===== config.mk =====
export PLATFORM = asap7
export DESIGN_NAME = untransrf_b4r5g3
export DESIGN_NICKNAME = d
export VERILOG_FILES = /design/src/rtl/untransrf_pkg.sv /design/src/rtl/rf_ptr_wrap.sv /design/src/rtl/untransrf_b4r5g3.sv
export SDC_FILE = /design/constraint.sdc
export NUM_CORES = 1
export LEC_CHECK = 0
export ABC_AREA = 1
export ABC_CLOCK_PERIOD_IN_PS = 455
export BUFFER_PORTS_ARGS = -buffer_cell BUFx2_ASAP7_75t_R
export CAP_MARGIN = 20
export CORE_MARGIN = 1
export CORE_UTILIZATION = 60
export CORNER = WC
export CTS_CLUSTER_SIZE = 40
export DETAILED_ROUTE_END_ITERATION = 10
export PLACE_DENSITY = 0.81
export SYNTH_ARGS = -nofsm -noshare
export SYNTH_HDL_FRONTEND = slang
export SYNTH_SLANG_ARGS = --single-unit

===== constraint.sdc =====
# times in ps, capacitances in fF
create_clock -name clk_w -period 455 [get_ports clk_w]
set_input_delay 91 -clock clk_w [delete_from_list [all_inputs] [get_ports clk_w]]
set_output_delay 91 -clock clk_w [all_outputs]
set_load 3 [all_outputs]

===== src/rtl/untransrf_pkg.sv =====
// Shared sizing and index types for the untransrf parallel-to-serial register file.
package untransrf_pkg;

  localparam int unsigned BITS   = 4;
  localparam int unsigned ROWS   = 5;
  localparam int unsigned GROUPS = 3;
  localparam int unsigned WORD_W = BITS * ROWS;

  localparam int unsigned GRP_W = $clog2(GROUPS);
  localparam int unsigned ROW_W = $clog2(ROWS);
  localparam int unsigned CNT_W = $clog2(GROUPS + 1);

  typedef logic [GRP_W-1:0] grp_idx_t;
  typedef logic [ROW_W-1:0] row_idx_t;
  typedef logic [CNT_W-1:0] cnt_t;

endpackage


===== src/rtl/rf_ptr_wrap.sv =====
// Modulo-N pointer with enable; wrap pulses in the cycle the pointer steps from N-1 back to 0.
module rf_ptr_wrap #(
  parameter int unsigned N = 3,
  parameter int unsigned W = 2
) (
  input  logic         clk_w,
  input  logic         rst_n,
  input  logic         en,
  output logic [W-1:0] ptr,
  output logic         wrap
);

  localparam logic [W-1:0] LAST = W'(N - 1);

  logic [W-1:0] ptr_q;

  assign wrap = en && (ptr_q == LAST);
  assign ptr  = ptr_q;

  always_ff @(posedge clk_w or negedge rst_n) begin
    if (!rst_n) begin
      ptr_q <= '0;
    end else if (en) begin
      ptr_q <= wrap ? '0 : ptr_q + 1'b1;
    end
  end

endmodule


===== src/rtl/untransrf_b4r5g3.sv =====
// 20-bit-in / 4-bit-out register file: one wide write per group, five nibble reads drain it.
// Define UNTRANSRF_ZERO_IDLE_EN to force r_data to 0 after any cycle without an accepted read.
module untransrf_b4r5g3
  import untransrf_pkg::*;
(
  input  logic              clk_w,
  input  logic              rst_n,
  input  logic              w_en,
  input  logic [WORD_W-1:0] w_data,
  input  logic              r_en,
  output logic [BITS-1:0]   r_data,
  output logic              r_valid,
  output logic              r_last,
  output logic              rf_full,
  output logic              rf_empty
);

  logic [BITS-1:0] mem_q [GROUPS][ROWS];

  grp_idx_t w_group;
  grp_idx_t r_group;
  row_idx_t r_addr;
  cnt_t     count_q, count_d;

  logic w_acc, r_acc, r_free;
  logic unused_w_wrap, unused_r_wrap;

  logic [BITS-1:0] r_data_q;
  logic            r_valid_q, r_last_q;

  assign rf_full  = (count_q == cnt_t'(GROUPS));
  assign rf_empty = (count_q == '0);

  // Full blocks writes even when this cycle frees a group: no bypass.
  assign w_acc = w_en && !rf_full;
  assign r_acc = r_en && !rf_empty;

  rf_ptr_wrap #(
    .N (GROUPS),
    .W (GRP_W)
  ) u_w_group (
    .clk_w (clk_w),
    .rst_n (rst_n),
    .en    (w_acc),
    .ptr   (w_group),
    .wrap  (unused_w_wrap)
  );

  rf_ptr_wrap #(
    .N (ROWS),
    .W (ROW_W)
  ) u_r_addr (
    .clk_w (clk_w),
    .rst_n (rst_n),
    .en    (r_acc),
    .ptr   (r_addr),
    .wrap  (r_free)
  );

  rf_ptr_wrap #(
    .N (GROUPS),
    .W (GRP_W)
  ) u_r_group (
    .clk_w (clk_w),
    .rst_n (rst_n),
    .en    (r_free),
    .ptr   (r_group),
    .wrap  (unused_r_wrap)
  );

  always_comb begin
    count_d = count_q;
    unique case ({w_acc, r_free})
      2'b10:   count_d = count_q + 1'b1;
      2'b01:   count_d = count_q - 1'b1;
      default: count_d = count_q;
    endcase
  end

  always_ff @(posedge clk_w or negedge rst_n) begin
    if (!rst_n) begin
      count_q <= '0;
    end else begin
      count_q <= count_d;
    end
  end

  // Row 0 sits in the top nibble of the word and is read out first.
  always_ff @(posedge clk_w or negedge rst_n) begin
    if (!rst_n) begin
      for (int g = 0; g < GROUPS; g++) begin
        for (int r = 0; r < ROWS; r++) begin
          mem_q[g][r] <= '0;
        end
      end
    end else if (w_acc) begin
      for (int r = 0; r < ROWS; r++) begin
        mem_q[w_group][r] <= w_data[WORD_W-1-r*BITS -: BITS];
      end
    end
  end

  always_ff @(posedge clk_w or negedge rst_n) begin
    if (!rst_n) begin
      r_data_q  <= '0;
      r_valid_q <= 1'b0;
      r_last_q  <= 1'b0;
    end else begin
      r_valid_q <= r_acc;
      r_last_q  <= r_free;
      if (r_acc) begin
        r_data_q <= mem_q[r_group][r_addr];
      end
`ifdef UNTRANSRF_ZERO_IDLE_EN
      else begin
        r_data_q <= '0;
      end
`endif
    end
  end

  assign r_data  = r_data_q;
  assign r_valid = r_valid_q;
  assign r_last  = r_last_q;

endmodule


==> results by stage, run 1 <==
Die:
- In this run the core area contains 36 standard-cell rows.
- Once the floorplan was initialized, standard cells occupied 61.0% of the core.
- The width of the die is 11.8 µm.
- Measured along the y axis, the die boundary spans 11.8 µm.
- The die area is 140 µm².
- The floorplan step defined a core boundary enclosing 95.0 µm².
- In this run the count of I/O pins placed on the die edge is 32.

Global route:
- The total grt overflow is 0.
- The via count of the first global-routing pass came to 3,637.
- The first global-routing pass estimated 1730 µm of wire.
- The total routing resource utilization after global routing is 9.68%.
- Entering global routing, the biggest net connects 36 pins.

Setup path:
- The type of the worst setup path is reg -> reg.
- STA classifies the critical path startpoint as a register.
- The peak fanout along the critical path is 25.
- At the worst endpoint, the arrival time is 491 ps.
- At the worst endpoint, the required time is 528 ps.
- The depth of the most critical reg-to-reg path is 6.
- Setup slack on the worst reg-to-reg path comes out at 37 ps.
- The category of the worst setup path capture point is a register.

Clock network:
- In this run, post-CTS repair resized a total of 0 instances.
- For this design, the CTS-stage hold fixing added 0 buffers.
- Buffers added to address setup during post-CTS repair amount to 0.
- The TritonCTS clock tree is done.
- The clock passes through at most 2 buffers.
- For the worst-skew pair, the clock arrives at the later sink with an insertion delay of 98 ps.
- In this run, CTS created clock tree buffers numbering 9.
- The number of clock sinks is 75.
- The tree is rooted in a BUFx2_ASAP7_75t_R.
- After clock tree synthesis, the clock-pin slew on the worst setup and hold paths is 57 ps.
- The clock tree synthesis step divided the H-tree into 3 levels.

Final layout:
- The post-route netlist has 17.7% of its cells at a drive strength greater than 1.
- 0 antenna diodes ended up in the layout.
- Registers take 28.4 µm².
- The number of inserted filler cells in the final layout is 533.
- Relative to the synthesized area, the layout overhead comes to 15.2%.
- In the final layout, the multi-input gates occupy 25.8 µm².
- The final layout contains 543 nets.
- The leading cell type in the layout, fill and taps excluded is NOR2x1_ASAP7_75t_R.
- Leaving out fill and tap cells, the most frequent cells in the layout are 83 x NOR2x1_ASAP7_75t_R, 75 x DFFASRHQNx1_ASAP7_75t_R, 75 x TIEHIx1_ASAP7_75t_R, 71 x AO21x1_ASAP7_75t_R, 49 x BUFx2_ASAP7_75t_R.

Yosys:
- Counting flops and latches in the post-synthesis netlist gives 75.
- The sequential fraction of the synthesis area is 49.0%.
- The synthesized area per cell is 0.142 µm².
- Synthesis instantiated 23 different standard cells from the library.
- The post-synthesis instance total is 408.
- The mapped netlist covers 58.0 µm².
- The number of warnings reported in the yosys synthesis log is 1.

Power and ir drop:
- Dividing total power by cell area gives a power density of 12,400 mW/mm².
- The maximum VDD drop is 4270 µV.
- The static leakage is 0.557 µW.

Route:
- The routed layout has 3,840 vias.
- The final layout contains routed wiring with a total length of 1010 µm.
- After detailed routing, the average wire length per cell comes to 1.70 µm.
- In the routed design, unresolved DRC markers number 0.
- The total iterations of the first detailed-routing run is 2.
- The length of routed wiring on M2 is 362 µm.
- The number of DRC markers in iteration 0 is 81.
- The wire length on M3 is 508 µm.
- Signal routing reaches up to M5.
- Dividing the detail-routed via count by the number of cells gives 6.44.
- The remaining antenna violation count is 0.
- Detailed routing placed a total of 119 µm of wire on M4.

Place:
- The number of port buffers is 31.
- The congestion estimate from routability-driven global placement came to 0.585.
- The HPWL reported at the end of detailed placement is 738 µm.

Timing:
- Setup repair after global routing left no endpoint under its margin.
- The worst slew margin relative to its limit is 45.1%.
- The number of failing setup endpoints in the final timing report is 0.
- The achievable clock frequency is 2390 MHz.
- On the final layout, the worst clock skew is 9.58 ps.
- The final sum of negative setup slack is 0 ps.
- The routed design could run at a clock period as short as 418 ps.
- The number of hold-slack violations in the final timing report is 0.
- The final critical-path share of the clock period is 91.9%.
- For the pin with the worst max-slew slack, the measured transition is 176 ps.
- The final hold slack is 3.44 ps.
- The number of max-slew violations in the final report is 0.

Status:
- The run finished with clean final reports.

Run:
- Max-cap violations in this run came to 0.

Hold path:
- The kind of path behind the tightest hold check is in -> async.
## synthesized netlist by cell type, drive strengths merged
master	instances	area share, %
XOR2	1	0.28
TIEHI	1	0.075
AOI21	25	5.0
DFFASRHQN	75	49
AND3	6	0.91
AO21	71	11
OR3	1	0.15
NAND2	35	5.6
OAI21	28	5.6
AND2	7	1.2
OA21	1	0.18
OR2	12	1.8
NOR2	84	13
BUF	21	3.3
OAI22	1	0.25
INV	39	3.1
## cells by family after synthesis
| family | Yosys count | synth area share, % |
|---|---|---|
| compound gates | 126 | 21.8 |
| xor+xnor | 1 | 0.277 |
| buf+inv | 60 | 6.41 |
| flops | 75 | 49.0 |
| other cells | 1 | 0.0755 |
| simple gates | 145 | 22.4 |
## final cells by class
type,count,share of cell area (%)
clock inverters,2,0.240
clock buffers,14,2.38
tie cells,75,4.91
multi-input cells,272,38.6
repair buffers,47,5.46
flip-flops and latches,75,42.6
inverters,39,2.71
well taps,72,3.14
## metrics by stage
step	total power [µW]	setup WS, ps	utilization, %	instances	cell area, µm²
after floorplan	679	68.3	-	482	61.2
after global placement	724	61.0	68.5	580	65.0
after detailed placement	731	51.6	68.5	580	65.0
after CTS	830	41.5	70.3	596	66.8
after global routing	862	24.0	70.3	596	66.8
final	829	36.7	70.3	596	66.8
## power by group
group | internal, µW | switching, µW | total, µW | leakage [µW]
clock | 48.9 | 52.8 | 102 | 0.0293
sequential | 262 | 60.4 | 323 | 0.175
combinational | 181 | 223 | 404 | 0.353
total | 492 | 336 | 829 | 0.557
## registers in the layout (all words and copies together), names as in the netlist
register and count:
mem_q 60, u_r_addr.ptr 3, r_data 4, u_w_group.ptr 2, r_valid 1, r_last 1
u_r_group.ptr 2, count_q 2
## final timing paths
path                                        startpoint               endpoint
worst min-delay path                             rst_n  mem_q[36]$_DFFE_PN0P_
worst min register to register   r_data[0]$_DFFE_PN0P_  r_data[0]$_DFFE_PN0P_
min in group clk_w                          w_data[15]  mem_q[55]$_DFFE_PN0P_
worst max-delay path            count_q[0]$_DFFE_PN0P_  mem_q[54]$_DFFE_PN0P_
max in group asynchronous                        rst_n   mem_q[6]$_DFFE_PN0P_
worst max register to register  count_q[0]$_DFFE_PN0P_  mem_q[54]$_DFFE_PN0P_
## worst max-delay path: stages (launching register included)
cell                     delay, ps
DFFASRHQNx1_ASAP7_75t_R        130
OAI21x1_ASAP7_75t_R             50
INVx1_ASAP7_75t_R               48
AND3x1_ASAP7_75t_R              38
BUFx3_ASAP7_75t_R               60
NOR2x1_ASAP7_75t_R              29
AO21x1_ASAP7_75t_R              29
## layer usage
metal | vias up | track usage [%]
M1 | 1447 | -
M2 | 2113 | 23.3
M3 | 255 | 19.4
M4 | 25 | 2.18
M5 | 0 | 2.71
M6 | 0 | 0
M7 | - | 0
No activity file was read; power rests on OpenSTA's default activity.
==> run 2: changes to the inputs <==
--- a/config.mk
+++ b/config.mk
@@ -7,14 +7,14 @@
 export LEC_CHECK = 0
 export ABC_AREA = 1
 export ABC_CLOCK_PERIOD_IN_PS = 455
-export BUFFER_PORTS_ARGS = -buffer_cell BUFx2_ASAP7_75t_R
 export CAP_MARGIN = 20
 export CORE_MARGIN = 1
-export CORE_UTILIZATION = 60
+export CORE_UTILIZATION = 55
 export CORNER = WC
 export CTS_CLUSTER_SIZE = 40
 export DETAILED_ROUTE_END_ITERATION = 10
-export PLACE_DENSITY = 0.81
+export DONT_BUFFER_PORTS = 1
+export PLACE_DENSITY = 0.73
 export SYNTH_ARGS = -nofsm -noshare
 export SYNTH_HDL_FRONTEND = slang
 export SYNTH_SLANG_ARGS = --single-unit
==> results by stage, run 2 (synthesis gave the netlist of run 1 again) <==
Status:
- Result of the run: finished clean (unchanged).

Final layout:
- The share of the core filled with cells in the final layout is 64.9% (was 70.3%).
- The design area is 66.1 µm² (was 66.8 µm²).
- The register name with the most flops is mem_q (unchanged).
- Commonest cells after routing, fill and taps aside: 83 x NOR2x1_ASAP7_75t_R, 75 x DFFASRHQNx1_ASAP7_75t_R, 75 x TIEHIx1_ASAP7_75t_R, 71 x AO21x1_ASAP7_75t_R, 40 x BUFx2_ASAP7_75t_R (was 83 x NOR2x1_ASAP7_75t_R, 75 x DFFASRHQNx1_ASAP7_75t_R, 75 x TIEHIx1_ASAP7_75t_R, 71 x AO21x1_ASAP7_75t_R, 49 x BUFx2_ASAP7_75t_R).
- The final-stage net count is 531 (was 543).
- The leading cell type in the layout, fill and taps excluded is NOR2x1_ASAP7_75t_R (unchanged).
- The share of layout cells above drive strength 1 came to 15.8% (was 17.7%).
- The final antenna diode count was 0 (unchanged).
- The number of flip-flops in the largest register came to 60 (unchanged).
- The final cell count without fillers is 586 (was 596).
- The area added between synthesis and finish is 14.1% (was 15.2%).

Route:
- The number of DRC markers in iteration 0 is 100 (was 81).
- The overall routed net length is 988 µm (was 1010 µm).
- The total via count in the routed design was 3,596 (was 3,840).
- The remaining antenna violation count is 0 (unchanged).
- The total iterations of the first detailed-routing run is 4 (was 2).
- The detailed-route vias per instance is 6.14 (was 6.44).
- The number of design rule violations left after detail routing is 0 (unchanged).
- The wire length per cell after detailed routing is 1.69 µm (was 1.70 µm).

Timing:
- The achievable clock frequency came to 2410 MHz (was 2390 MHz).
- The number of hold-slack violations in the final timing report came to 0 (unchanged).
- Unrepaired setup endpoints after global routing: false (unchanged).
- The number of failing setup endpoints in the final timing report came to 0 (unchanged).
- The largest clock skew in the final design is 8.51 ps (was 9.58 ps).
- The number of max-slew violations in the final report is 0 (unchanged).
- The final sum of negative setup slack came to 0 ps (unchanged).
- The worst slew margin relative to its limit is 50.3% (was 45.1%).
- The final critical-path share of the clock period is 91.1% (was 91.9%).
- The slack of the critical path came to 40.5 ps (was 36.7 ps).
- The post-layout minimum cycle time came to 414 ps (was 418 ps).
- The transition time at the pin with the least slew margin is 159 ps (was 176 ps).

Place:
- The HPWL reported at the end of detailed placement is 683 µm (was 738 µm).
- The number of placed instances, taps included is 547 (was 580).
- The post-placement worst setup slack is 54.1 ps (was 51.6 ps).
- The last weighted congestion value of the routability-driven placer is 0.560 (was 0.585).
- The number of port buffers is 0 (was 31).
- The area of placed instances came to 62.7 µm² (was 65.0 µm²).

Clock network:
- The number of buffers inserted to repair setup after CTS is 0 (unchanged).
- The number of buffers added by the clock tree synthesis step is 9 (unchanged).
- The buffer depth of the longest clock path was 2 (unchanged).
- The number of H-tree levels is 3 (unchanged).
- The clock transition at the registers of the reported paths was 51 ps (was 57 ps).
- The TritonCTS clock tree is done (unchanged).
- The worst-skew pair later-pin latency was 95 ps (was 98 ps).
- The clock tree root buffer cell is BUFx2_ASAP7_75t_R (unchanged).
- The number of clock sinks is 75 (unchanged).
- The cts-stage hold buffer count is 21 (was 0).

Global route:
- The global-route wire length before repair is 1640 µm (was 1730 µm).
- The total routing resource utilization after global routing is 8.44% (was 9.68%).
- The total grt overflow is 0 (unchanged).
- The via count of the first global-routing pass came to 3,490 (was 3,637).
- The maximum number of pins on one net before global-route repair is 76 (was 36).

Setup path:
- The maximum cell stage delay along the critical path is 126 ps (was 130 ps).
- The required time at the worst-slack endpoint is 523 ps (was 528 ps).
- The category of the worst setup path launch point is a register (unchanged).
- CP cell instances: OAI21x1, INVx1, AND3x1, BUFx5, NOR2x1, AO21x1 (was OAI21x1, INVx1, AND3x1, BUFx3, NOR2x1, AO21x1).
- The worst flop-to-flop path endpoint is mem_q[11]$_DFFE_PN0P_ (was mem_q[54]$_DFFE_PN0P_).
- The worst setup slack for register-to-register paths came to 41 ps (was 37 ps).
- The cell type of the slowest stage on the worst timing path was DFFASRHQNx1_ASAP7_75t_R (unchanged).
- The start point of the critical path was count_q[0]$_DFFE_PN0P_ (unchanged).
- The signal arrival time at the worst endpoint was 482 ps (was 491 ps).
- The depth of the most critical reg-to-reg path is 6 (unchanged).
- The buffer and inverter count on the worst path is 2 (unchanged).
- The peak fanout along the critical path is 28 (was 25).
- The category of cells accounting for the largest share of critical-path delay was flip-flops (unchanged).
- The category of the worst setup path capture point is a register (unchanged).
- The type of the worst setup path is reg -> reg (unchanged).
- The startpoint of the worst register-to-register path is count_q[0]$_DFFE_PN0P_ (unchanged).

Die:
- The width of the die is 12.3 µm (was 11.8 µm).
- The initial core utilization is 56.9% (was 61.0%).
- The core box area is 102 µm² (was 95.0 µm²).
- The total I/O pin count came to 32 (unchanged).
- The die area came to 150 µm² (was 140 µm²).
- The floorplan die height is 12.3 µm (was 11.8 µm).
- The number of rows in the core area came to 37 (was 36).

Hold path:
- The kind of path behind the tightest hold check is in -> reg (was in -> async).
- The number of cells on the worst hold path is 2.
- In this run the most critical hold path is launched from w_en.
- For hold timing, the worst endpoint is u_w_group.ptr[1]$_DFFE_PN0P_.

Power and ir drop:
- The maximum VDD drop was 7380 µV (was 4270 µV).
- The static leakage came to 0.549 µW (was 0.557 µW).
- The power density over the cells is 12,400 mW/mm² (about the same).

Run:
- The number of maximum-capacitance constraint violations came to 0 (unchanged).
-- run 2: layout make-up --
| cell class | count | area (µm²) |
|---|---|---|
| Timing Repair Buffer | 35 | 2.99 |
| Tie cell | 75 | 3.28 |
| Tap cell | 74 | 2.16 |
| Fill cell | 572 | 35.8 |
| Multi-Input combinational cell | 272 | 25.8 |
| Inverter | 39 | 1.81 |
| Clock buffer | 16 | 1.71 |
| Sequential cell | 75 | 28.4 |
-- run 2: per-stage QoR --
| stage | total power [µW] | hold slack, ps |
|---|---|---|
| final | 818 | 11.5 |
| after global routing | 853 | 0.465 |
| after CTS | 821 | 4.71 |
| after detailed placement | 719 | 65.6 |
| after global placement | 713 | 65.6 |
| after floorplan | 679 | 62.8 |
-- run 2: report_power, final --
group / internal, µW / switching, µW
Combinational: 176 / 223
Clock: 49.0 / 48.8
Sequential: 262 / 59.0
Total: 487 / 331
-- run 2: worst max-delay path by stage --
stage | endpoint | slack, ps | cells after the start
final | mem_q[11]$_DFFE_PN0P_ | 41 | 6
after global routing | mem_q[13]$_DFFE_PN0P_ | 21 | 6
after CTS | count_q[0]$_DFFE_PN0P_ | 45 | 6
after detailed placement | mem_q[11]$_DFFE_PN0P_ | 54 | 6
after global placement | count_q[0]$_DFFE_PN0P_ | 62 | 6
after floorplan | count_q[0]$_DFFE_PN0P_ | 68 | 6
-- run 2: metal layers --
metal / vias up / wire length [µm] / global-route usage, %
M1: 1423 / - / -
M2: 1976 / 382 / 19.8
M3: 177 / 485 / 16.9
M4: 20 / 96 / 2.42
M5: 0 / 24 / 2.34
M6: 0 / 0 / 0
M7: - / 0 / 0
==> run 3: changes to the inputs <==
--- a/config.mk
+++ b/config.mk
@@ -15,6 +15,7 @@
 export DETAILED_ROUTE_END_ITERATION = 10
 export DONT_BUFFER_PORTS = 1
 export PLACE_DENSITY = 0.73
+export REMOVE_ABC_BUFFERS = 1
 export SYNTH_ARGS = -nofsm -noshare
 export SYNTH_HDL_FRONTEND = slang
 export SYNTH_SLANG_ARGS = --single-unit
==> results by stage, run 3 (synthesis gave the netlist of run 1 again) <==
Final layout:
- The leading cell type in the layout, fill and taps excluded is NOR2x1_ASAP7_75t_R (unchanged).
- The final antenna diode count was 0 (unchanged).
- The final cell count without fillers is 583 (was 586).
- Commonest cells after routing, fill and taps aside: 83 x NOR2x1_ASAP7_75t_R, 75 x DFFASRHQNx1_ASAP7_75t_R, 75 x TIEHIx1_ASAP7_75t_R, 71 x AO21x1_ASAP7_75t_R, 38 x BUFx2_ASAP7_75t_R (was 83 x NOR2x1_ASAP7_75t_R, 75 x DFFASRHQNx1_ASAP7_75t_R, 75 x TIEHIx1_ASAP7_75t_R, 71 x AO21x1_ASAP7_75t_R, 40 x BUFx2_ASAP7_75t_R).
- The design area is 65.5 µm² (was 66.1 µm²).
- The number of inserted filler cells in the final layout was 573 (was 572).
- The number of flip-flops in the largest register is 60 (unchanged).
- The final-stage net count is 528 (was 531).
- The area added between synthesis and finish is 13.0% (was 14.1%).
- The share of layout cells above drive strength 1 is 15.3% (was 15.8%).
- The register name with the most flops is mem_q (unchanged).

Place:
- The HPWL reported at the end of detailed placement came to 641 µm (was 683 µm).
- The last weighted congestion value of the routability-driven placer came to 0.535 (was 0.560).
- The number of placed instances, taps included is 544 (was 547).
- The area of placed instances is 62.4 µm² (was 62.7 µm²).
- The number of port buffers is 0 (unchanged).

Die:
- The width of the die was 12.3 µm (unchanged).
- The core box area is 102 µm² (unchanged).
- The number of rows in the core area is 37 (unchanged).
- The die area came to 150 µm² (unchanged).
- The total I/O pin count is 32 (unchanged).
- The initial core utilization is 56.9% (unchanged).
- The floorplan die height was 12.3 µm (unchanged).

Power and ir drop:
- The internal cell power is 466 µW (was 487 µW).
- The switching power was 331 µW (about the same).
- The post-route total power came to 798 µW (was 818 µW).
- The static leakage is 0.534 µW (was 0.549 µW).
- The power density over the cells was 12,200 mW/mm² (was 12,400 mW/mm²).
- The combinational share of power is 49.4% (was 48.8%).
- The maximum VDD drop is 4710 µV (was 7380 µV).
- The power share of the sequential group is 40.3% (was 39.3%).
- The clock power share came to 10.3% (was 12.0%).
- The fraction of power spent switching nets is 41.5% (was 40.4%).

Setup path:
- The category of the worst setup path capture point is a register (unchanged).
- The maximum cell stage delay along the critical path is 127 ps (was 126 ps).
- The signal arrival time at the worst endpoint is 492 ps (was 482 ps).
- The peak fanout along the critical path is 40 (was 28).
- The cell type of the slowest stage on the worst timing path is DFFASRHQNx1_ASAP7_75t_R (unchanged).
- The type of the worst setup path is reg -> reg (unchanged).
- The worst setup slack for register-to-register paths came to 33 ps (was 41 ps).
- CP cell instances: OAI21x1, INVx1, AND3x1, BUFx6f, NOR2x1, AO21x1 (was OAI21x1, INVx1, AND3x1, BUFx5, NOR2x1, AO21x1).
- The required time at the worst-slack endpoint is 525 ps (was 523 ps).
- The category of the worst setup path launch point is a register (unchanged).

Clock network:
- The TritonCTS clock tree is done (unchanged).
- The worst-skew pair later-pin latency came to 99 ps (was 95 ps).
- The clock transition at the registers of the reported paths is 58 ps (was 51 ps).
- The number of buffers added by the clock tree synthesis step was 9 (unchanged).
- The number of H-tree levels is 3 (unchanged).
- The buffer depth of the longest clock path is 2 (unchanged).
- The clock tree root buffer cell is BUFx2_ASAP7_75t_R (unchanged).
- The number of clock sinks was 75 (unchanged).

Timing:
- The worst slew margin relative to its limit is 39.9% (was 50.3%).
- The final critical-path share of the clock period was 92.7% (was 91.1%).
- The achievable clock frequency is 2370 MHz (was 2410 MHz).
- The number of max-slew violations in the final report came to 0 (unchanged).
- The transition time at the pin with the least slew margin came to 192 ps (was 159 ps).
- The largest clock skew in the final design was 9.50 ps (was 8.51 ps).
- The final sum of negative setup slack is 0 ps (unchanged).
- The number of failing setup endpoints in the final timing report is 0 (unchanged).
- The post-layout minimum cycle time came to 422 ps (was 414 ps).
- Unrepaired setup endpoints after global routing: false (unchanged).
- The number of hold-slack violations in the final timing report is 0 (unchanged).

Route:
- The remaining antenna violation count is 0 (unchanged).
- The wire length on M3 is 459 µm (was 485 µm).
- The routed length on M4 is 92 µm (was 96 µm).
- The number of DRC markers in iteration 0 is 60 (was 100).
- The total iterations of the first detailed-routing run is 4 (unchanged).
- The wire length per cell after detailed routing is 1.65 µm (was 1.69 µm).
- The highest routing layer actually used is M5 (unchanged).
- The overall routed net length is 964 µm (was 988 µm).
- The total via count in the routed design is 3,652 (was 3,596).
- The length of routed wiring on M2 is 381 µm (was 382 µm).
- The number of design rule violations left after detail routing is 0 (unchanged).
- The detailed-route vias per instance was 6.26 (was 6.14).

Global route:
- The maximum number of pins on one net before global-route repair was 76 (unchanged).
- The total grt overflow is 0 (unchanged).
- The via count of the first global-routing pass came to 3,419 (was 3,490).
- The total routing resource utilization after global routing is 8.39% (was 8.44%).
- The global-route wire length before repair is 1610 µm (was 1640 µm).

Run:
- The number of maximum-capacitance constraint violations came to 0 (unchanged).

Status:
- Result of the run: finished clean (unchanged).

Hold path:
- The kind of path behind the tightest hold check is in -> reg (unchanged).
[run 3: cell types whose count changed in the layout (fill, tap and decap cells not counted)]
cell	before	now
BUFx2_ASAP7_75t_R	40	38
INVx3_ASAP7_75t_R	0	4
BUFx5_ASAP7_75t_R	1	0
BUFx8_ASAP7_75t_R	5	1
[run 3: what timing repair did]
action,4_1_cts,5_1_grt
setup buffers,0,0
hold buffers,21,2
endpoints found under the hold margin,135,23
endpoints found under the setup margin,0,0
[run 3: path summary, 6_finish.rpt]
kind                                         from                    end  cells past startpoint
min reg2reg                 r_data[3]$_DFFE_PN0P_  r_data[3]$_DFFE_PN0P_                      2
min in group asynchronous                   rst_n  mem_q[46]$_DFFE_PN0P_                      2
max reg2reg                count_q[0]$_DFFE_PN0P_  mem_q[11]$_DFFE_PN0P_                      6
min                                    w_data[15]  mem_q[15]$_DFFE_PN0P_                      2
max                        count_q[0]$_DFFE_PN0P_  mem_q[11]$_DFFE_PN0P_                      6
max in group asynchronous                   rst_n   mem_q[2]$_DFFE_PN0P_                      2
[run 3: layer usage]
metal | vias to the layer above | global-route usage (%)
M5 | 0 | 2.94
M4 | 27 | 2.39
M6 | 0 | 0
M1 | 1417 | -
M2 | 2022 | 20.2
M3 | 186 | 16.0
M7 | - | 0
[run 3: power groups by stage]
stage,registers (µW),clock network (µW),logic [µW]
finish,322,82.0,394
CTS,322,81.8,396
global route,328,87.5,418
global placement,325,0,384
detailed placement,326,0,388
floorplan,329,0,342
[run 3: final cells by class]
cell class | instances | area [µm²] | area share [%]
clock buffers | 12 | 1.01 | 1.54
multi-input cells | 272 | 25.8 | 39.4
clock inverters | 4 | 0.292 | 0.445
well taps | 74 | 2.16 | 3.30
repair buffers | 32 | 2.73 | 4.16
tie cells | 75 | 3.28 | 5.01
flip-flops and latches | 75 | 28.4 | 43.4
inverters | 39 | 1.81 | 2.76
[run 3: through the flow]
stage / hold WS (ps) / util (%) / setup slack [ps]
2_1_floorplan: 62.8 / - / -149
3_3_place_gp: 65.3 / 61.2 / 50.7
3_5_place_dp: 65.2 / 61.2 / 45.3
4_1_cts: 2.28 / 64.1 / 37.3
5_1_grt: 2.38 / 64.2 / 21.8
6_report: 14.8 / 64.2 / 33.2
[run 3: critical path: cells and delay by family, from the launching register on]
family / cells / cell delay (ps)
compound gates: 2 / 80
simple gates: 2 / 66
flops: 1 / 127
buf+inv: 2 / 94
